===== src/rtl/pipe_sched_pkg.sv =====
// Shared types and helpers for the pipeline round-robin scheduler and its arbiters.
package pipe_sched_pkg;

  localparam int unsigned MAX_REQ = 16;

  function automatic int unsigned id_w(input int unsigned n);
    return (n <= 2) ? 1 : $clog2(n);
  endfunction

  // Tag ids are sized for the largest supported requester count so one
  // struct type serves every instance; narrower ids are zero-extended.
  localparam int unsigned TAG_ID_W = id_w(MAX_REQ);

  typedef struct packed {
    logic                valid;
    logic [TAG_ID_W-1:0] id;
  } sched_tag_t;

endpackage


===== src/rtl/pipe_rr_scheduler_if.sv =====
// Requester, pipeline and response signals of the shared-pipeline scheduler.
interface pipe_rr_scheduler_if #(
  parameter int unsigned NUM_REQ = 4,
  parameter int unsigned DATA_W  = 32,
  parameter int unsigned LATENCY = 4
);
  localparam int unsigned CNT_W = $clog2(LATENCY + 1);

  logic [NUM_REQ-1:0]             req_valid;
  logic [NUM_REQ-1:0][DATA_W-1:0] req_data;
  logic [NUM_REQ-1:0]             req_ready;
  logic                           pipe_clk_en;
  logic [DATA_W-1:0]              pipe_in;
  logic [DATA_W-1:0]              pipe_out;
  logic [NUM_REQ-1:0]             resp_valid;
  logic [DATA_W-1:0]              resp_data;
  logic [NUM_REQ-1:0]             resp_ready;
  logic [CNT_W-1:0]               inflight;

  modport master (
    input  req_valid, req_data, pipe_out, resp_ready,
    output req_ready, pipe_clk_en, pipe_in, resp_valid, resp_data, inflight
  );

  modport slave (
    output req_valid, req_data, pipe_out, resp_ready,
    input  req_ready, pipe_clk_en, pipe_in, resp_valid, resp_data, inflight
  );

endinterface


===== src/rtl/pipe_rr_scheduler_rr_grant.sv =====
// Combinational round-robin picker: first set request at or after ptr, wrapping.
module rr_grant #(
  parameter int unsigned N   = 4,
  parameter int unsigned IDW = 2
) (
  input  logic [N-1:0]   req,
  input  logic [IDW-1:0] ptr,
  output logic           grant_valid,
  output logic [IDW-1:0] grant_idx
);

  logic           hi_found;
  logic           lo_found;
  logic [IDW-1:0] hi_idx;
  logic [IDW-1:0] lo_idx;

  // Two ascending scans replace a modulo search: the first hit at or above
  // ptr wins, otherwise the lowest hit overall is the wrapped winner.
  always_comb begin
    hi_found = 1'b0;
    lo_found = 1'b0;
    hi_idx   = '0;
    lo_idx   = '0;
    for (int unsigned j = 0; j < N; j++) begin
      if (req[j] && !hi_found && (IDW'(j) >= ptr)) begin
        hi_found = 1'b1;
        hi_idx   = IDW'(j);
      end
      if (req[j] && !lo_found) begin
        lo_found = 1'b1;
        lo_idx   = IDW'(j);
      end
    end
    grant_valid = lo_found;
    grant_idx   = hi_found ? hi_idx : lo_idx;
  end

endmodule


===== src/rtl/pipe_rr_scheduler.sv =====
// Round-robin front end for a shared fixed-latency clock-enabled pipeline;
// a tag line tracks requester ids so results return to their originators.
module pipe_rr_scheduler
  import pipe_sched_pkg::*;
#(
  parameter int unsigned NUM_REQ = 4,
  parameter int unsigned DATA_W  = 32,
  parameter int unsigned LATENCY = 4
) (
  input logic                 clk,
  input logic                 rst,
  pipe_rr_scheduler_if.master bus
);

  localparam int unsigned ID_W  = id_w(NUM_REQ);
  localparam int unsigned CNT_W = $clog2(LATENCY + 1);

  sched_tag_t         tag_q [LATENCY];
  sched_tag_t         tag_d [LATENCY];
  logic [ID_W-1:0]    rr_ptr_q;
  logic [ID_W-1:0]    rr_ptr_d;
  logic [CNT_W-1:0]   inflight_q;
  logic [CNT_W-1:0]   inflight_d;

  logic               grant_valid;
  logic [ID_W-1:0]    grant_idx;
  logic               stall;
  logic               issue;
  logic               consume;
  logic [NUM_REQ-1:0] req_ready;
  logic [NUM_REQ-1:0] resp_valid;
  logic [DATA_W-1:0]  pipe_in;
  sched_tag_t         entry;

  rr_grant #(
    .N   (NUM_REQ),
    .IDW (ID_W)
  ) u_rr_grant (
    .req         (bus.req_valid),
    .ptr         (rr_ptr_q),
    .grant_valid (grant_valid),
    .grant_idx   (grant_idx)
  );

  always_comb begin
    resp_valid = '0;
    for (int unsigned i = 0; i < NUM_REQ; i++) begin
      if (tag_q[0].valid && (tag_q[0].id == TAG_ID_W'(i))) resp_valid[i] = 1'b1;
    end
    // Head present but its owner not accepting freezes the whole pipeline.
    stall   = |(resp_valid & ~bus.resp_ready);
    issue   = grant_valid & ~stall;
    consume = tag_q[0].valid & ~stall;

    req_ready = '0;
    pipe_in   = '0;
    entry     = '0;
    rr_ptr_d  = rr_ptr_q;
    if (issue) begin
      for (int unsigned i = 0; i < NUM_REQ; i++) begin
        if (grant_idx == ID_W'(i)) begin
          req_ready[i] = 1'b1;
          pipe_in      = bus.req_data[i];
        end
      end
      entry.valid = 1'b1;
      entry.id    = TAG_ID_W'(grant_idx);
      rr_ptr_d    = (grant_idx == ID_W'(NUM_REQ - 1)) ? '0 : grant_idx + ID_W'(1);
    end

    tag_d = tag_q;
    if (!stall) begin
      for (int unsigned i = 0; i + 1 < LATENCY; i++) tag_d[i] = tag_q[i+1];
      tag_d[LATENCY-1] = entry;
    end

    inflight_d = inflight_q;
    case ({issue, consume})
      2'b10:   inflight_d = inflight_q + CNT_W'(1);
      2'b01:   inflight_d = inflight_q - CNT_W'(1);
      default: inflight_d = inflight_q;
    endcase
  end

  always_ff @(posedge clk or posedge rst) begin
    if (rst) begin
      for (int unsigned i = 0; i < LATENCY; i++) tag_q[i] <= '0;
      rr_ptr_q   <= '0;
      inflight_q <= '0;
    end else begin
      tag_q      <= tag_d;
      rr_ptr_q   <= rr_ptr_d;
      inflight_q <= inflight_d;
    end
  end

  assign bus.req_ready   = req_ready;
  assign bus.pipe_clk_en = ~stall;
  assign bus.pipe_in     = pipe_in;
  assign bus.resp_valid  = resp_valid;
  assign bus.resp_data   = bus.pipe_out;
  assign bus.inflight    = inflight_q;

endmodule


===== src/flat_wrapper.sv =====
// flat-port wrapper written by rule: the top's interface ports become plain ports
module pipe_rr_scheduler_flat import pipe_sched_pkg::*;
#(
  parameter int unsigned NUM_REQ = 4,
  parameter int unsigned DATA_W  = 32,
  parameter int unsigned LATENCY = 4
)
  (clk, rst, bus_req_valid, bus_req_data, bus_pipe_out, bus_resp_ready, bus_req_ready, bus_pipe_clk_en, bus_pipe_in, bus_resp_valid, bus_resp_data, bus_inflight);
  pipe_rr_scheduler_if #(.NUM_REQ(NUM_REQ), .DATA_W(DATA_W), .LATENCY(LATENCY)) bus_i ();
  input logic clk;
  input logic rst;
  input wire logic [$bits(bus_i.req_valid)-1:0] bus_req_valid;
  input wire logic [$bits(bus_i.req_data)-1:0] bus_req_data;
  input wire logic [$bits(bus_i.pipe_out)-1:0] bus_pipe_out;
  input wire logic [$bits(bus_i.resp_ready)-1:0] bus_resp_ready;
  output wire logic [$bits(bus_i.req_ready)-1:0] bus_req_ready;
  output wire logic [$bits(bus_i.pipe_clk_en)-1:0] bus_pipe_clk_en;
  output wire logic [$bits(bus_i.pipe_in)-1:0] bus_pipe_in;
  output wire logic [$bits(bus_i.resp_valid)-1:0] bus_resp_valid;
  output wire logic [$bits(bus_i.resp_data)-1:0] bus_resp_data;
  output wire logic [$bits(bus_i.inflight)-1:0] bus_inflight;
  assign bus_i.req_valid = bus_req_valid;
  assign bus_i.req_data = bus_req_data;
  assign bus_i.pipe_out = bus_pipe_out;
  assign bus_i.resp_ready = bus_resp_ready;
  assign bus_req_ready = bus_i.req_ready;
  assign bus_pipe_clk_en = bus_i.pipe_clk_en;
  assign bus_pipe_in = bus_i.pipe_in;
  assign bus_resp_valid = bus_i.resp_valid;
  assign bus_resp_data = bus_i.resp_data;
  assign bus_inflight = bus_i.inflight;
  pipe_rr_scheduler #(.NUM_REQ(NUM_REQ), .DATA_W(DATA_W), .LATENCY(LATENCY)) u_core (.clk(clk), .rst(rst), .bus(bus_i));
endmodule

===== config.mk =====
export PLATFORM = ihp-sg13g2
export DESIGN_NAME = pipe_rr_scheduler_flat
export DESIGN_NICKNAME = d
export VERILOG_FILES = /design/src/rtl/pipe_sched_pkg.sv /design/src/rtl/pipe_rr_scheduler_if.sv /design/src/rtl/pipe_rr_scheduler_rr_grant.sv /design/src/rtl/pipe_rr_scheduler.sv /design/src/flat_wrapper.sv
export SDC_FILE = /design/constraint.sdc
export NUM_CORES = 1
export LEC_CHECK = 0
export BUFFER_PORTS_ARGS = -buffer_cell sg13g2_buf_4
export CORE_MARGIN = 25
export CORE_UTILIZATION = 43
export CTS_BUF_LIST = sg13g2_buf_4 sg13g2_buf_8
export CTS_CLUSTER_SIZE = 7
export DETAILED_ROUTE_END_ITERATION = 8
export PLACE_DENSITY_LB_ADDON = 0.12
export SYNTH_ARGS = -nofsm -noshare
export SYNTH_HDL_FRONTEND = slang
export SYNTH_SLANG_ARGS = --single-unit
export TNS_END_PERCENT = 20

===== constraint.sdc =====
create_clock -name clk -period 2.8 [get_ports clk]
set_clock_uncertainty 0.15 [all_clocks]
set_input_delay 0.28 -clock clk [delete_from_list [all_inputs] [get_ports clk]]
set_output_delay 0.28 -clock clk [all_outputs]
set_load 0.01 [all_outputs]

==> results_dict.tcl <==
set metrics [dict create \
    ant_nets 0 \
    die_area_um2 21140 \
    slew_violations 0 \
    dp_hpwl_mm 13.94 \
    clkTransAtPathRegs_ns 0.04 \
    holdWs_ns 0.1397 \
    hold_buffers 0 \
    io_pins 246 \
    yosysWarnings 1 \
    start_kind "flop" \
    required_ns 2.37 \
    yosys-top-cells-area "dfrbpq_1 21%, a21oi_1 16%, a221oi_1 12%, nand4_1 9.2%, buf_1 7.6%" \
    gr-total-overflow 0 \
    rrSetupSlack_ns 1.26 \
    cts.repair.resized 0 \
    worst_slew_pin_slew_ns 0.5099 \
    grt_max_degree 9 \
    holdPathEnd "u_core.bus.inflight[2]" \
    synth-main-ff-cell "dfrbpq_1" \
    clk_root_buffer_cell "buf_4" \
    start_util_pct 45.60 \
    period_minus_slack_ns 2.183 \
    coreArea_um2 8578 \
    syn_avg_cell_area_um2 12.04 \
    syn2layout_area_growth_pct 60.25 \
    hp-start "u_core.bus.inflight[2]" \
    viasPerCell 6.132 \
    grt_pass1_wl_mm 23.44 \
    relSlewSlack_pct 79.66 \
    r2r-end "u_core.tag_q[1]" \
    nWellTaps 0 \
    placed_cell_area_um2 6180 \
    row_count 24 \
    fin_area_um2 6269 \
    critical_path_arrival_ns 1.75 \
    port_buffers 181 \
    ys_types 25 \
    rr_worst_depth 8 \
    critPathCaptureType "output pin" \
    hold_depth 1 \
    synth_common_cells "70 x a21oi_1, 41 x buf_1, 40 x inv_1, 33 x a221oi_1, 33 x nand4_1" \
    syn_area_um2 3912 \
    clk-insertion-delay-late_ns 0.19 \
    fin_cells 491 \
    nFillCells 419 \
    antenna_found_initial 0 \
    path_max_fanout 8 \
    ir_worst_vdd_uv 3025 \
    num_vias 3011 \
    power_density_nw_per_um2 316.1 \
    finalCritPeriodShare_pct 77.97 \
    timing.rr.start "u_core.rr_ptr_q[1]" \
    drcViolationCount 0 \
    htree_levels 2 \
    yosys_register_bits 17 \
    gp_congestion 0.6172 \
    drt_pass1_iterations 4 \
    multiInputGateArea_um2 2181 \
    clock.fmax_mhz 458.0 \
    syn-num-nets 495 \
    drv_cap 0 \
    cts_setup_buffers 0 \
    hold_class "reg2reg" \
    track_usage_pct 9.978 \
    clock-sinks 17 \
    crit_type "reg2out" \
    n_antenna_cell 0 \
    dp.cells 483 \
    syn_inst 325 \
    synth.most_common_cell "a21oi_1" \
    synth_top_area_share_pct 21.29 \
    final_nets 660 \
    setup_viol 0 \
    drive_above_1_share_pct 38.29 \
    drv_fanout 0 \
    tns_ns 0 \
    synth_seq_area_share_pct 21.29 \
    cellLeakagePower_nw 202.3 \
    final_hold_viol_count 0 \
    cts-buffers-inserted 5 \
    rsz0062_at_grt "false" \
    cts_tree "done" \
    avgRoutedWirePerCell_um 32.36 \
    seq_area_um2 832.8 \
    die_h_um 145.4 \
    yosys.area.top_type "dfrbpq_1" \
    wirelength_mm 15.89 \
    outcome "complete, no violations" \
    clockBufferDepth 2 \
    drtIter0Drc 265 \
    die_w_um 145.4 \
    grt_pass1_vias 3153 \
    final_core_util_pct 73.08 \
]
worst max-delay path, cell delays in order, from the launching register on:
cell	delay [ns]
dfrbpq_1	0.18
buf_1	0.13
nor2_1	0.09
a221oi_1	0.09
nor2b_1	0.28
buf_1	0.21
buf_1	0.19
a221oi_1	0.15
a21oi_1	0.11
buf_4	0.12
layout make-up:
| class | count | area share (%) |
|---|---|---|
| clock buffers | 5 | 1.158 |
| multi-input cells | 201 | 34.79 |
| clock inverters | 3 | 0.2605 |
| repair buffers | 225 | 47.03 |
| flip-flops and latches | 17 | 13.29 |
| inverters | 40 | 3.473 |
worst max-delay path by stage:
stage,slack [ns],depth (start not counted),endpoint,from
6_report,0.62,9,bus_pipe_in[9],u_core.rr_ptr_q[1]
5_1_grt,0.44,9,bus_pipe_in[9],u_core.rr_ptr_q[1]
4_1_cts,0.62,9,bus_pipe_in[9],u_core.rr_ptr_q[1]
3_5_place_dp,0.78,8,bus_pipe_in[9],bus_req_valid[2]
3_3_place_gp,0.81,9,bus_pipe_in[7],bus_req_valid[0]
2_1_floorplan,1.32,8,bus_pipe_in[0],bus_req_valid[0]
power breakdown:
group / total (mW) / switching, mW / internal (mW)
logic: 1.32 / 0.657 / 0.659
clock network: 0.129 / 0.0598 / 0.0687
registers: 0.536 / 0.0606 / 0.476
logic make-up (layout without fill, tap and decap cells):
group / after synthesis / count (layout) / share of synthesized area [%]
compound gates: 112 / 112 / 30.84
buf+inv: 107 / 273 / 22.96
simple gates: 76 / 76 / 18.65
flops: 17 / 17 / 21.29
mux: 10 / 10 / 5.149
xor+xnor: 3 / 3 / 1.113
registers in the layout, indices dropped and copies added, names as in the netlist:
register	flops
u_core.tag_q	12
u_core.bus.inflight	3
u_core.rr_ptr_q	2
placed cells by master (no fill, tap or decap):
cell type    n
nand4_1     33
nand2b_1     8
and2_1       3
nor2b_1      4
mux4_1       1
nand3_1      4
nor3_1       6
nor2_1      13
a221oi_1    33
buf_4      186
buf_1       43
and3_1       2
inv_1       43
dfrbpq_1    17
o21ai_1      5
buf_2        1
a21oi_1     70
or2_1        1
xor2_1       1
a21oi_2      1
nand2_1      2
a22oi_1      3
xnor2_1      2
mux2_1       9
through the flow:
step	power [mW]	worst slack (ns)
final	1.982	0.6168
after detailed placement	1.857	0.7796
after CTS	1.991	0.6222
after global placement	1.832	0.8116
after global routing	2.129	0.4355
after floorplan	1.315	1.320
routing by layer:
metal	up-vias	track usage (%)	wire [um]
Metal2	1415	23.76	7918
Metal4	0	0.7884	695
Metal5	-	0	0
Metal1	1494	-	-
Metal3	102	16.26	7276
Power figures use the tool's default switching activity.
